File: src/rtl/fact_job_sequencer.sv
// fact_job_sequencer: bus master that runs one factorial job on the memory-mapped core.
// Optional build macro FSEQ_POLL_EN: poll opdone instead of using the interrupt.
module fact_job_sequencer #(
  parameter logic [15:0] FACT_BASE  = 16'h7000,
  parameter logic [31:0] WAIT_LIMIT = 32'd20000
) (
  input  logic         clk,
  input  logic         reset,
  input  logic         job_valid,
  output logic         job_ready,
  input  logic [63:0]  job_operand,
  input  logic [15:0]  job_dst,
  output logic         m_req,
  input  logic         m_grant,
  output logic         m_wr,
  output logic [15:0]  m_addr,
  output logic [63:0]  m_dout,
  input  logic [63:0]  m_din,
  input  logic         interrupt,
  output logic         busy,
  output logic         done,
  output logic         error,
  output logic [127:0] result
);

  localparam logic [15:0] A_START = FACT_BASE + 16'h0000;
  localparam logic [15:0] A_CLEAR = FACT_BASE + 16'h0008;
  localparam logic [15:0] A_DONE  = FACT_BASE + 16'h0010;
  localparam logic [15:0] A_INTR  = FACT_BASE + 16'h0018;
  localparam logic [15:0] A_OPND  = FACT_BASE + 16'h0020;
  localparam logic [15:0] A_RESH  = FACT_BASE + 16'h0028;
  localparam logic [15:0] A_RESL  = FACT_BASE + 16'h0030;

`ifdef FSEQ_POLL_EN
  localparam logic [63:0] INTR_VAL = 64'd0;
`else
  localparam logic [63:0] INTR_VAL = 64'd1;
`endif

  typedef enum logic [3:0] {
    S_IDLE, S_REQ, S_OPND, S_INTR, S_START, S_WAIT, S_RDH,
    S_RDL, S_MEML, S_MEMH, S_CLR1, S_CLR0, S_DONE, S_ABORT
  } state_t;

  state_t         state_q, state_d;
  logic [63:0]    opnd_q, opnd_d;
  logic [15:0]    dst_q, dst_d;
  logic [31:0]    cnt_q, cnt_d;
  logic           abort_q, abort_d;
  logic [63:0]    rh_q, rh_d;
  logic [127:0]   result_q, result_d;
  logic           wait_exit;

  always_ff @(posedge clk or posedge reset) begin
    if (reset) begin
      state_q  <= S_IDLE;
      opnd_q   <= '0;
      dst_q    <= '0;
      cnt_q    <= '0;
      abort_q  <= 1'b0;
      rh_q     <= '0;
      result_q <= '0;
    end else begin
      state_q  <= state_d;
      opnd_q   <= opnd_d;
      dst_q    <= dst_d;
      cnt_q    <= cnt_d;
      abort_q  <= abort_d;
      rh_q     <= rh_d;
      result_q <= result_d;
    end
  end

`ifdef FSEQ_POLL_EN
  assign wait_exit = (cnt_q[2:0] == 3'd7) && m_din[0];
`else
  assign wait_exit = interrupt;
`endif

  always_comb begin
    state_d  = state_q;
    opnd_d   = opnd_q;
    dst_d    = dst_q;
    cnt_d    = cnt_q;
    abort_d  = abort_q;
    rh_d     = rh_q;
    result_d = result_q;
    unique case (state_q)
      S_IDLE: begin
        if (job_valid) begin
          opnd_d  = job_operand;
          dst_d   = job_dst & 16'hFFF8;
          abort_d = 1'b0;
          state_d = S_REQ;
        end
      end
      S_REQ:   if (m_grant) state_d = S_OPND;
      S_OPND:  if (m_grant) state_d = S_INTR;
      S_INTR:  if (m_grant) state_d = S_START;
      S_START: begin
        if (m_grant) begin
          cnt_d   = '0;
          state_d = S_WAIT;
        end
      end
      S_WAIT: begin
        if (m_grant) begin
          cnt_d = cnt_q + 32'd1;
          if (wait_exit) begin
            state_d = S_RDH;
          end else if (cnt_q + 32'd1 >= WAIT_LIMIT) begin
            abort_d = 1'b1;
            state_d = S_CLR1;
          end
        end
      end
      S_RDH: begin
        if (m_grant) begin
          rh_d    = m_din;
          state_d = S_RDL;
        end
      end
      S_RDL: begin
        if (m_grant) begin
          result_d = {rh_q, m_din};
          state_d  = S_MEML;
        end
      end
      S_MEML:  if (m_grant) state_d = S_MEMH;
      S_MEMH:  if (m_grant) state_d = S_CLR1;
      S_CLR1:  if (m_grant) state_d = S_CLR0;
      S_CLR0:  if (m_grant) state_d = abort_q ? S_ABORT : S_DONE;
      S_DONE:  state_d = S_IDLE;
      S_ABORT: state_d = S_IDLE;
      default: state_d = S_IDLE;
    endcase
  end

  // Bus fields stay zero whenever grant is missing.
  always_comb begin
    job_ready = 1'b0;
    m_req     = 1'b0;
    m_wr      = 1'b0;
    m_addr    = '0;
    m_dout    = '0;
    busy      = 1'b0;
    done      = 1'b0;
    error     = 1'b0;
    unique case (state_q)
      S_IDLE:  job_ready = 1'b1;
      S_DONE:  done = 1'b1;
      S_ABORT: error = 1'b1;
      default: begin
        m_req = 1'b1;
        busy  = 1'b1;
        if (m_grant) begin
          unique case (state_q)
            S_OPND:  begin m_wr = 1'b1; m_addr = A_OPND;  m_dout = opnd_q;   end
            S_INTR:  begin m_wr = 1'b1; m_addr = A_INTR;  m_dout = INTR_VAL; end
            S_START: begin m_wr = 1'b1; m_addr = A_START; m_dout = 64'd1;    end
            S_RDH:   m_addr = A_RESH;
            S_RDL:   m_addr = A_RESL;
            S_MEML:  begin m_wr = 1'b1; m_addr = dst_q;          m_dout = result_q[63:0];   end
            S_MEMH:  begin m_wr = 1'b1; m_addr = dst_q + 16'd8; m_dout = result_q[127:64]; end
            S_CLR1:  begin m_wr = 1'b1; m_addr = A_CLEAR; m_dout = 64'd1;    end
            S_CLR0:  begin m_wr = 1'b1; m_addr = A_CLEAR; m_dout = 64'd0;    end
`ifdef FSEQ_POLL_EN
            S_WAIT:  if (cnt_q[2:0] == 3'd7) m_addr = A_DONE;
`endif
            default: ;
          endcase
        end
      end
    endcase
  end

  assign result = result_q;

endmodule

File: config.mk
export PLATFORM = asap7
export DESIGN_NAME = fact_job_sequencer
export DESIGN_NICKNAME = d
export VERILOG_FILES = /design/src/rtl/fact_job_sequencer.sv
export SDC_FILE = /design/constraint.sdc
export NUM_CORES = 1
export LEC_CHECK = 0
export ABC_AREA = 1
export BUFFER_PORTS_ARGS = -buffer_cell BUFx2_ASAP7_75t_R
export CAP_MARGIN = 20
export CORE_MARGIN = 2.5
export CORE_UTILIZATION = 54
export CORNER = TC
export CTS_BUF_LIST = BUFx16f_ASAP7_75t_R
export CTS_CLUSTER_DIAMETER = 30
export DETAILED_ROUTE_END_ITERATION = 12
export PLACE_DENSITY = 0.79
export SETUP_SLACK_MARGIN = 10.0
export SLEW_MARGIN = 20
export SYNTH_ARGS = -nofsm -noshare
export SYNTH_HDL_FRONTEND = slang
export SYNTH_SLANG_ARGS = --single-unit
export TNS_END_PERCENT = 50
File: constraint.sdc
# times in ps, capacitances in fF
create_clock -name clk -period 1050 [get_ports clk]
set_clock_uncertainty 20 [all_clocks]
set_input_delay 0 -clock clk [delete_from_list [all_inputs] [get_ports clk]]
set_output_delay 0 -clock clk [all_outputs]
set_load 10 [all_outputs]
### Yosys cells after proc, flatten, opt, wreduce, memory -nomap -nowiden

Index checks and enable logic that the tools add are counted.

* bits of input ports: 149
* register bits: 306
* output and inout bits: 214
* word-level logic and storage cells: 88

* reduce and logical (&&, ||, !) cells: 13
* eq/ne operators: 28
* add/subtract/negate cells: 2
* $lt $le $gt $ge: 1
* mux-type cells: 37

Operator list (count)
* $pmux W64 S4: 1
* $mux W64: 2
* $pmux W16 S8: 1
* $mux W32: 2
* $pmux W32 S2: 1
* $mux W4: 14
* $pmux W4 S12: 1
* $add A32 B1 Y32 const B: 1
* $ge A32 B15 Y1 const B: 1
* $mux W16: 2
* $ne A2 B2 Y1 const B: 14
* $eq A4 B4 Y1 const B: 6
* $add A16 B4 Y16 const B: 1
* $eq A4 B3 Y1 const B: 4
* $reduce_and A13 Y1: 1
* $mux W1: 12
* $eq A4 B2 Y1 const B: 2
* $reduce_or A7 Y1: 1
* $reduce_and A2 Y1: 3
* $reduce_or A3 Y1: 2
* $reduce_and A5 Y1: 1
* $eq A4 B1 Y1 const B: 1
* $logic_not A4 Y1: 1
* $reduce_bool A2 Y1: 2
* other kinds (4): 4

### Logic depth before layout (Yosys ltp)

Gate-level depths: netlist of run 1.

* depth in word-level cells: 6
* depth in mapped cells: 15
* depth with buffers taken out: 14

### Least setup slack after synthesis of run 1

No wires, ideal clock.

* path kind: register to register
* start: register cnt_q[0]
* end: register state_q[0]
* arrival time: 349.1 ps
* cell stages (with the launch flop): 15
* buffers on the path: 0
* path slack: 659.2 ps
* setup time: 21.7 ps
* cell sequence: DFFASRHQNx1 -> NOR2x2 -> NAND2x2 -> NOR2x1 -> NAND2x2 -> INVx3 -> NAND2x1 -> NAND2x1 -> NAND2x1 -> NOR2x1 -> NAND2x1 -> NOR2x2 -> NAND3x2 -> NAND3x1 -> NAND2x2

* cells in the longest elaborated chain, start to end: 4

Ends and longest elaborated chain
* start: declaration: RTL line 48 `logic [31:0] cnt_q, cnt_d;`
* start signal: assignment: RTL line 67 `cnt_q <= cnt_d;`
* $add A32 B1 Y32: RTL line 111 `end else if (cnt_q + 32'd1 >= WAIT_LIMIT) begin`
* $ge A32 B15 Y1: RTL line 111
* $ne A3 B3 Y1 (no source line)
* $reduce_and A13 Y1 (no source line)
* end signal: assignment: RTL line 64 `state_q <= state_d;`
* end: declaration: RTL line 45 `state_t state_q, state_d;`

Every way passes these cells.
A chain may end at the register's enable or synchronous reset.

### Final worst setup path of run 1

* start: register state_q[1]
* end: register dst_q[12]

* cells in the longest elaborated chain, start to end: 2

Ends and longest elaborated chain
* $logic_not A4 Y1: RTL line 88 `unique case (state_q)`
* $reduce_and A2 Y1 (no source line)
* end signal: assignment: RTL line 66 `dst_q <= dst_d;`
* end: declaration: RTL line 47 `logic [15:0] dst_q, dst_d;`

Every way passes these cells.

==> results of run 1 <==
## report_power, final
group	internal (mW)	switching, mW
sequential	0.536	0.0878
combinational	0.414	0.749
clock	0.129	0.127
## cell families after synthesis
group,synth area share
and+or+nand+nor,0.225
AOI/OAI and AO/OA,0.210
buffers and inverters,0.0852
DFF,0.475
xor gates and xnor gates,0.00460
other,0.000358
## cells in the mapped netlist (2+ instances only)
master	instances	area, sq um
INVx3	2	0.146
OA21x2	100	10.2
NOR3x1	8	1.28
AND2x2	59	5.16
AO22x1	9	1.18
OAI22x1	18	2.62
AND3x1	179	15.7
AO21x1	253	22.1
AO32x1	71	8.28
OA211x2	7	0.816
DFFASRHQNx1	306	116
INVx1	261	11.4
BUFx2	122	8.89
NAND2x2	15	2.19
AOI22x1	7	1.02
AOI21x1	19	2.22
OAI21x1	20	2.33
NOR2x1	149	13.0
NAND2x1	155	13.6
OR3x1	7	0.612
NAND3x1	9	1.44
NOR2x2	10	1.46
XOR2x2	6	0.962
INVx2	2	0.117
## metrics by stage
| step | cell area, sq um | setup WS (ps) |
|---|---|---|
| floorplan | 258 | 182 |
| global placement | 281 | 527 |
| detailed placement | 281 | 522 |
| CTS | 325 | 486 |
| global route | 337 | 469 |
| finish | 337 | 477 |
## cell type report
| cell class | count | share of cell area |
|---|---|---|
| repair buffers | 1025 | 0.228 |
| well taps | 156 | 0.0135 |
| tie cells | 309 | 0.0401 |
| inverters | 265 | 0.0348 |
| multi-input cells | 1107 | 0.318 |
| clock inverters | 12 | 0.00247 |
| clock buffers | 19 | 0.0181 |
| flip-flops and latches | 306 | 0.344 |
## worst max-delay path by stage
stage	start	to	slack, ps
2_1_floorplan	reset	abort_q$_DFFE_PP0P_	182
3_3_place_gp	state_q[1]$_DFFE_PP0P_	dst_q[14]$_DFFE_PP0P_	527
6_report	state_q[1]$_DFFE_PP0P_	dst_q[12]$_DFFE_PP0P_	477
5_1_grt	state_q[0]$_DFFE_PP0P_	m_dout[55]	469
4_1_cts	state_q[1]$_DFFE_PP0P_	m_addr[7]	486
3_5_place_dp	state_q[1]$_DFFE_PP0P_	opnd_q[6]$_DFFE_PP0P_	522
## metal layers
metal  vias to the layer above  routed length, um  global-route usage
M6                           0                  1                   0
M2                       12000               2290               0.281
M1                        8074                  -                   -
M4                         331               1490              0.0529
M5                           6                354              0.0347
M7                           -                  0                   0
M3                        2727               3940               0.259
## worst min-delay path: cells and delay by family
family / cells / cell delay (ps)
compound gates: 1 / 18
buf+inv: 4 / 73
simple gates: 1 / 17
## registers in the layout, summed over array words and instances, names as in the netlist
name	flops
result	128
opnd_q	64
rh_q	64
cnt_q	32
dst_q	13
state_q	4
abort_q	1
==> metrics.md, run 1 <==
| Metric | Value |
|---|---|
| Max Clk Rate | 1740 MHz |
| Critical-path top delay cell | AND2x2 |
| Syn Area/Cell | about 0.14 sq um |
| Yosys warns | 1 |
| Hold Crit Start | job_operand[0] |
| Critical Path Max Stage Delay | between 80 and 90 ps |
| Most frequent cells in the layout | BUFx2 (1006), DFFASRHQNx1 (306), TIEHIx1 (306) |
| Endpoints failing hold | 1 |
| CP Cell Sequence | AND2x2 -> INVx1 -> NOR2x1 -> AND2x2 -> INVx2 -> BUFx3 -> AO21x1 -> BUFx2 |
| I/O Buffers | between 300 and 400 |
| Area Overhead vs Synth | 38.0% |
| Vias in the first global route | 20000 |
| Asr flop ratio synth | 1.00 |
| CTS resizes | 0 |
| First-pass iteration count of the detailed router | 5 |
| CP arrival | 606 ps |
| Worst Reg-to-Reg Cells | 8 |
| Final nets | 3181 |
| Die Y-Extent | 26.3 um |
| Hold Path End | opnd_q[0]$_DFFE_PP0P_ |
| Via count | 23100 |
| Required time of the critical path | 1083 ps |
| Worst R2R Start | state_q[1]$_DFFE_PP0P_ |
| DR vias/cell | 7.23 |
| Fin crit period | 573 ps |
| Synthesized instance count | roughly 1800 |
| DRC | 0 |
| Die width | 26.3 um |
| Routability Congestion | 0.601 |
| Post-layout util | 0.754 |
| Stages on the worst setup path | 8 |
| Remaining global-route overflow | 0 |
| Share of layout cells above drive strength 1 | 0.414 |
| CP Max Fanout | 40 |
| Setup TNS | 0 ps |
| Diode count | 0 |
| Global-route wire length before repair | 11.5 mm |
| Failing checks | hold timing |
| Die ar. | 690 sq um |
| Clock transition at path regs | around 19 ps |
| Root Buffer | BUFx16f |
| Post-route clock period utilization | 0.546 |
| Outcome | finished, violations left |
| CP Capture Type | register |
| Post-DR wirelength/cell | 2.53 um |
| Top_reg_cell synth | DFFASRHQNx1 |
| Seq/Total Area, Yosys | 0.475 |
| RSZ-0062 raised after global routing | false |
| Core Footprint | 447 sq um |
| Initial core utilization | 0.546 |
| Peak VDD IR | 3.26 mV |
| Max_cap viols | 0 |
| Dpl cells | 2513 |
| Setup bufs post-CTS | 0 |
| Hold depth | 6 |
| H-tree Lvls | 1 |
| Hold Buf Count CTS | 513 |
| Pwr dens | roughly 6100 mW/mm^2 |
| R2R Path End | dst_q[12]$_DFFE_PP0P_ |
| Setup-failing EPs final | 0 |
| Antenna Violating Nets Remaining | 0 |
| Lkg Pwr | between 200 and 300 nW |
| Hold WS | -0.0174 ps |
| Design Power | between 2 and 2.5 mW |
| CP top delay family | buffers and inverters |
| DP HPWL | 4.77 mm |
| Yosys reg bits | slightly above 300 |
| Num ports | 363 |
| Critical path type | reg -> reg |
| Drt total wl | 8.08 mm |
| Worst Max-Slew Pin Slew | 295 ps |
| Worst skew pair latency | 74 ps |
| Slew margin rel. | 0.0789 |
| Largest net degree at the start of global routing | 118 |
| Non-Filler Instances | 3199 |
| CP most frequent cell | AND2x2 |
| FILL cells | approximately 1800 |
| Max-slew violations | 0 |
| CTS tree | built |
| Storage cell area | roughly 120 sq um |
| Mapped Area | 244 sq um |
| Clock Tree Buf Depth | 3 |
| CTS Sinks | 306 |
| CP Launch Type | register |
| Yosys cell types | 34 |
| R2R setup slack | 477 ps |
| Crit path buf inv count | 4 |
| Num CTS Buffers | 18 |
| # rows | just under 80 |
| GRT Total Usage | 0.128 |
| Initial DRC Count | just under 700 |
| Multi-input gate area | around 110 sq um |
| Hold Crit Class | in -> reg |
| Commonest non-fill, non-tap cell in the layout | BUFx2 |
Note: power is estimated with default switching activity, not from simulation.
==> inputs of run 2 (changes only) <==
- clock period: 1050 -> 595 ps (I/O delays scaled with it)
==> run 2 against run 1 <==
The flow finishes with violations (slew limit). Die area did not move. Sequential power grew 76%. Setup slack got worse by 410 ps. Critical path depth is 1 higher. Non-clock buffer count rose by 7. Wire length is 2.7% higher. Combinational power rose by 78%. Critical path type is now reg -> out. Critical endpoint is now m_addr[14].
==> metrics.md, run 2 (synthesis gave the netlist of run 1 again) <==
| Metric | Value |
|---|---|
| Outcome | finished, violations left |
| Failing checks | slew limit |
| Post-DR wirelength/cell | 2.59 um |
| Share of layout cells above drive strength 1 | 0.416 |
| Die width | between 20 and 30 um |
| Critical path type | reg -> out |
| Slew margin rel. | -0.106 |
| Setup TNS | 0 ps |
| DR vias/cell | 7.32 |
| Final Cell Area | between 300 and 400 sq um |
| Crit path buf inv count | 4 |
| Num ports | 363 |
| Remaining global-route overflow | 0 |
| Via count | 23500 |
| GRT Total Usage | 0.129 |
| CTS Sinks | 306 |
| RSZ-0062 raised after global routing | false |
| Global-route wire length before repair | 11.6 mm |
| I/O Buffers | about 360 |
| Num CTS Buffers | 18 |
| CP Max Fanout | 45 |
| Most frequent cells in the layout | BUFx2 (1004), DFFASRHQNx1 (306), TIEHIx1 (306) |
| Initial core utilization | 0.546 |
| Diode count | 0 |
| Design Power | about 3.6 mW |
| Antenna Violating Nets Remaining | 0 |
| Vias in the first global route | 20100 |
| DRC | 0 |
| Max-slew violations | 52 |
| Worst Max-Slew Pin Slew | ~350 ps |
| Core Footprint | between 400 and 500 sq um |
| Post-Place Setup Slack | 144 ps |
| CP top delay family | buffers and inverters |
| Hold WS | between 4 and 5 ps |
| Initial DRC Count | 685 |
| Post-layout util | 0.754 |
| M4 Wirelength | around 1.5 mm |
| Routability Congestion | between 0.5 and 0.6 |
| Worst skew pair latency | ~73 ps |
| Wire length on M2 | approximately 2.3 mm |
| CP Launch Type | register |
| # rows | 78 |
| Fin crit period | 529 ps |
| CP arrival | 509 ps |
| Pwr dens | 10800 mW/mm^2 |
| Final nets | approximately 3200 |
| Setup-failing EPs final | 0 |
| Endpoints failing hold | 0 |
| Die ar. | 690 sq um |
| First-pass iteration count of the detailed router | 4 |
| Dpl cells | between 2000 and 3000 |
| Commonest non-fill, non-tap cell in the layout | BUFx2 |
| Hold Crit Class | in -> reg |
| Max_cap viols | 0 |
| CP Capture Type | output port |
| Clock transition at path regs | ~16 ps |
| Setup WS post-layout | between 60 and 70 ps |
| Routed wl M3 | 4.10 mm |
| Die Y-Extent | 26.3 um |
| Post-route clock period utilization | 0.889 |
| Peak VDD IR | roughly 6.4 mV |
| Critical Path Max Stage Delay | 82 ps |
| Clock Tree Buf Depth | 3 |
| Required time of the critical path | between 500 and 600 ps |
| DP HPWL | 5.00 mm |
| H-tree Lvls | 1 |
| Lkg Pwr | 266 nW |
| Root Buffer | BUFx16f |
| Largest register FFs | 128 |
| Non-Filler Instances | 3207 |
| Setup bufs post-CTS | 0 |
| Drt total wl | 8.30 mm |
| Largest net degree at the start of global routing | roughly 130 |
| Max Clk Rate | 1890 MHz |
| CTS tree | built |
| CP Cell Sequence | INVx1 -> NOR2x1 -> BUFx3 -> AND2x2 -> INVx1 -> AOI21x1 -> OAI21x1 -> AOI21x1 -> BUFx2 |
| Placed Area | 282 sq um |
| Critical-path top delay cell | DFFASRHQNx1 |
| Area Overhead vs Synth | 38.1% |
[run 2: cell types whose count changed in the layout (fill, tap and decap cells not counted)]
| cell | before | now |
|---|---|---|
| CKINVDCx11 | 0 | 1 |
| BUFx24 | 4 | 1 |
| INVx3 | 3 | 7 |
| BUFx2 | 1006 | 1004 |
| BUFx6f | 6 | 5 |
| BUFx16f | 19 | 20 |
| BUFx3 | 8 | 19 |
| INVx4 | 2 | 1 |
| BUFx8 | 0 | 1 |
| INVx8 | 0 | 1 |
| INVx2 | 9 | 5 |
[run 2: cell type report]
| class | instances | area (sq um) |
|---|---|---|
| Clock buffer | 19 | 6.09 |
| Tie cell | 309 | 13.5 |
| Fill cell | 1852 | 110 |
| Tap cell | 156 | 4.55 |
| Timing Repair Buffer | 1032 | 76.7 |
| Sequential cell | 306 | 116 |
| Multi-Input combinational cell | 1107 | 107 |
| Inverter | 265 | 11.8 |
| Clock inverter | 13 | 1.27 |
[run 2: final timing paths]
path / startpoint / depth (start not counted) / to / slack (ps)
min reg2reg: abort_q$_DFFE_PP0P_ / 1 / abort_q$_DFFE_PP0P_ / 41
min in group asynchronous: reset / 7 / cnt_q[15]$_DFFE_PP0P_ / 10
min: interrupt / 7 / state_q[2]$_DFFE_PP0P_ / 4
max: state_q[2]$_DFFE_PP0P_ / 9 / m_addr[14] / 66
max in group asynchronous: reset / 8 / result[32]$_DFFE_PP0P_ / 408
max reg2reg: state_q[3]$_DFFE_PP0P_ / 7 / result[112]$_DFFE_PP0P_ / 103
[run 2: routing by layer]
metal,up-vias,track usage,part of all wire
M7,-,0,0
M6,0,0,0.00036
M5,10,0.0328,0.049
M4,415,0.0526,0.18
M3,2698,0.265,0.49
M2,12300,0.280,0.28
M1,8089,-,-
[run 2: power breakdown]
group / internal, mW / switching, mW / total, mW
Combinational: 0.732 / 1.33 / 2.06
Clock: 0.231 / 0.232 / 0.462
Sequential: 0.946 / 0.157 / 1.10
Total: 1.91 / 1.72 / 3.63
[run 2: tightest hold or removal path: stages]
cell and delay (ps):
BUFx2 15, BUFx2 18, BUFx2 20, NOR2x1 20
NAND3x2 16, NAND3x1 14, NAND2x1 8
[run 2: timing repair]
| action | in CTS | in global routing |
|---|---|---|
| setup endpoints to repair | 0 | 0 |
| hold buffers | 513 | 137 |
| hold endpoints to repair | 338 | 88 |
==> inputs of run 3 (changes only) <==
- BUFFER_PORTS_ARGS: -buffer_cell BUFx2_ASAP7_75t_R -> -buffer_cell BUFx4_ASAP7_75t_R
==> run 3 against run 2 <==
The flow finishes with violations (hold timing). Die area is the same. Sequential cell count is the same. Combinational power grew 5%. Non-clock buffer count shrank 48. Sequential power is essentially flat.
==> metrics.md, run 3 (synthesis gave the netlist of run 1 again) <==
| Metric | Value |
|---|---|
| Clock transition at path regs | roughly 17 ps |
| Psw | 1.70 mW |
| Worst Max-Slew Pin Slew | 305 ps |
| Lkg Pwr | about 290 nW |
| FILL cells | 1877 |
| DRC | 0 |
| Hold Crit Class | in -> async |
| CP Capture Type | output port |
| CP Launch Type | register |
| H-tree Lvls | 1 |
| Slew margin rel. | 0.0454 |
| Worst R2R Start | state_q[3]$_DFFE_PP0P_ |
| Die Y-Extent | between 20 and 30 um |
| Fin crit period | 548 ps |
| Commonest non-fill, non-tap cell in the layout | BUFx2 |
| Share of layout cells above drive strength 1 | 0.406 |
| Vias in the first global route | 20200 |
| Sequential share of power | 0.297 |
| Final Cell Area | ~340 sq um |
| Outcome | finished, violations left |
| Worst Reg-to-Reg Cells | 7 |
| Num CTS Buffers | 18 |
| Net Sw Frac | 0.457 |
| Largest register FFs | 128 |
| CTS Sinks | 306 |
| Endpoints failing hold | 1 |
| Largest net degree at the start of global routing | 129 |
| Internal | 2.01 mW |
| M4 Wirelength | 1.49 mm |
| Clock power frac | 0.122 |
| Failing checks | hold timing |
| Hold WS | -2.42 ps |
| I/O Buffers | 356 |
| Max_cap viols | 0 |
| CTS tree | built |
| Max-slew violations | 0 |
| Global-route wire length before repair | 11.7 mm |
| Post-route clock period utilization | 0.920 |
| CP Max Fanout | 38 |
| Critical Path Start | state_q[1]$_DFFE_PP0P_ |
| Setup TNS | 0 ps |
| Core Footprint | 447 sq um |
| Required time of the critical path | 575 ps |
| Max Clk Rate | 1830 MHz |
| Routed wl M3 | just under 4 mm |
| Setup-failing EPs final | 0 |
| DR vias/cell | 7.29 |
| R2R setup slack | about 110 ps |
| GRT Total Usage | 0.131 |
| Antenna Violating Nets Remaining | 0 |
| CP arrival | 528 ps |
| Area Overhead vs Synth | 41.0% |
| Remaining global-route overflow | 0 |
| Storage cell area | approximately 120 sq um |
| Critical path type | reg -> out |
| Clock Tree Buf Depth | 3 |
| Placed Area | 292 sq um |
| Post-DR wirelength/cell | roughly 2.6 um |
| Diode count | 0 |
| Initial DRC Count | 580 |
| Worst skew pair latency | ~72 ps |
| RSZ-0062 raised after global routing | false |
| Routability Congestion | around 0.60 |
| Peak VDD IR | 8.26 mV |
| Crit path to | m_addr[5] |
| Die width | between 20 and 30 um |
| First-pass iteration count of the detailed router | 4 |
| Most frequent cells in the layout | BUFx2 (604), BUFx4 (356), DFFASRHQNx1 (306), TIEHIx1 (306), INVx1 (262) |
| Final nets | 3140 |
| Drt total wl | just over 8 mm |
| Root Buffer | BUFx16f |
| DP HPWL | between 4 and 5 mm |
| # rows | 78 |
| Wire length on M2 | 2.32 mm |
| Via count | 23000 |
| Pwr dens | 10800 mW/mm^2 |
| Num ports | 363 |
| Initial core utilization | 0.546 |
| R2R Path End | opnd_q[46]$_DFFE_PP0P_ |
| Multi-input gate area | 107 sq um |
| Combinational cell fraction of total power | 0.582 |
| Die ar. | 690 sq um |
## run 3: worst max-delay path: stages, from the launching register on
cell and delay [ps]:
DFFASRHQNx1 81, AND2x2 30, BUFx3 53, AND2x2 103
INVx1 70, OA21x2 43, AOI21x1 16, BUFx4 43
## run 3: timing repair
action | in CTS | in global routing
endpoints found under the hold margin | 313 | 79
endpoints found under the setup margin | 0 | 0
setup buffers | 0 | 0
hold buffers | 511 | 94
## run 3: worst min path at each step
stage                      from                     end  slack [ps]  cells after the start
CTS                  job_dst[8]    dst_q[8]$_DFFE_PP0P_         -54                      3
finish                    reset  result[10]$_DFFE_PP0P_          -2                      6
floorplan           job_dst[15]   dst_q[15]$_DFFE_PP0P_         -12                      1
global route          m_din[42]  result[42]$_DFFE_PP0P_           1                      6
detailed placement  job_dst[15]   dst_q[15]$_DFFE_PP0P_          13                      2
global placement    job_dst[15]   dst_q[15]$_DFFE_PP0P_          13                      2
## run 3: metrics by stage
| stage | worst slack, ps | hold slack (ps) | util | instances | power (mW) |
|---|---|---|---|---|---|
| floorplan | 159 | -12.1 | - | 2111 | 2.56 |
| global placement | 133 | 12.5 | 0.652 | 2518 | 2.99 |
| detailed placement | 132 | 12.6 | 0.652 | 2518 | 3.01 |
| CTS | 52.0 | -53.7 | 0.752 | 3060 | 3.63 |
| global route | 30.0 | 1.20 | 0.770 | 3158 | 3.80 |
| finish | 47.3 | -2.42 | 0.770 | 3158 | 3.71 |
## run 3: layout make-up
type                    instances  area share
repair buffers                984       0.245
tie cells                     309      0.0393
flip-flops and latches        306       0.337
clock buffers                  19      0.0177
clock inverters                12     0.00267
inverters                     265      0.0343
multi-input cells            1107       0.311
well taps                     156      0.0132
## run 3: routing by layer
metal,share of wire,GRT usage,vias up
M1,-,-,7992
M2,0.29,0.279,12100
M3,0.49,0.267,2577
M4,0.18,0.0626,361
M5,0.046,0.0304,4
M6,0,0,0
M7,0,0,-
## run 3: power by group through the flow
stage / Sequential, mW / Clock, mW / Combinational, mW
3_5_place_dp: 1.11 / 0 / 1.90
5_1_grt: 1.11 / 0.467 / 2.21
2_1_floorplan: 1.09 / 0 / 1.47
3_3_place_gp: 1.10 / 0 / 1.88
6_report: 1.10 / 0.452 / 2.16
4_1_cts: 1.10 / 0.451 / 2.08
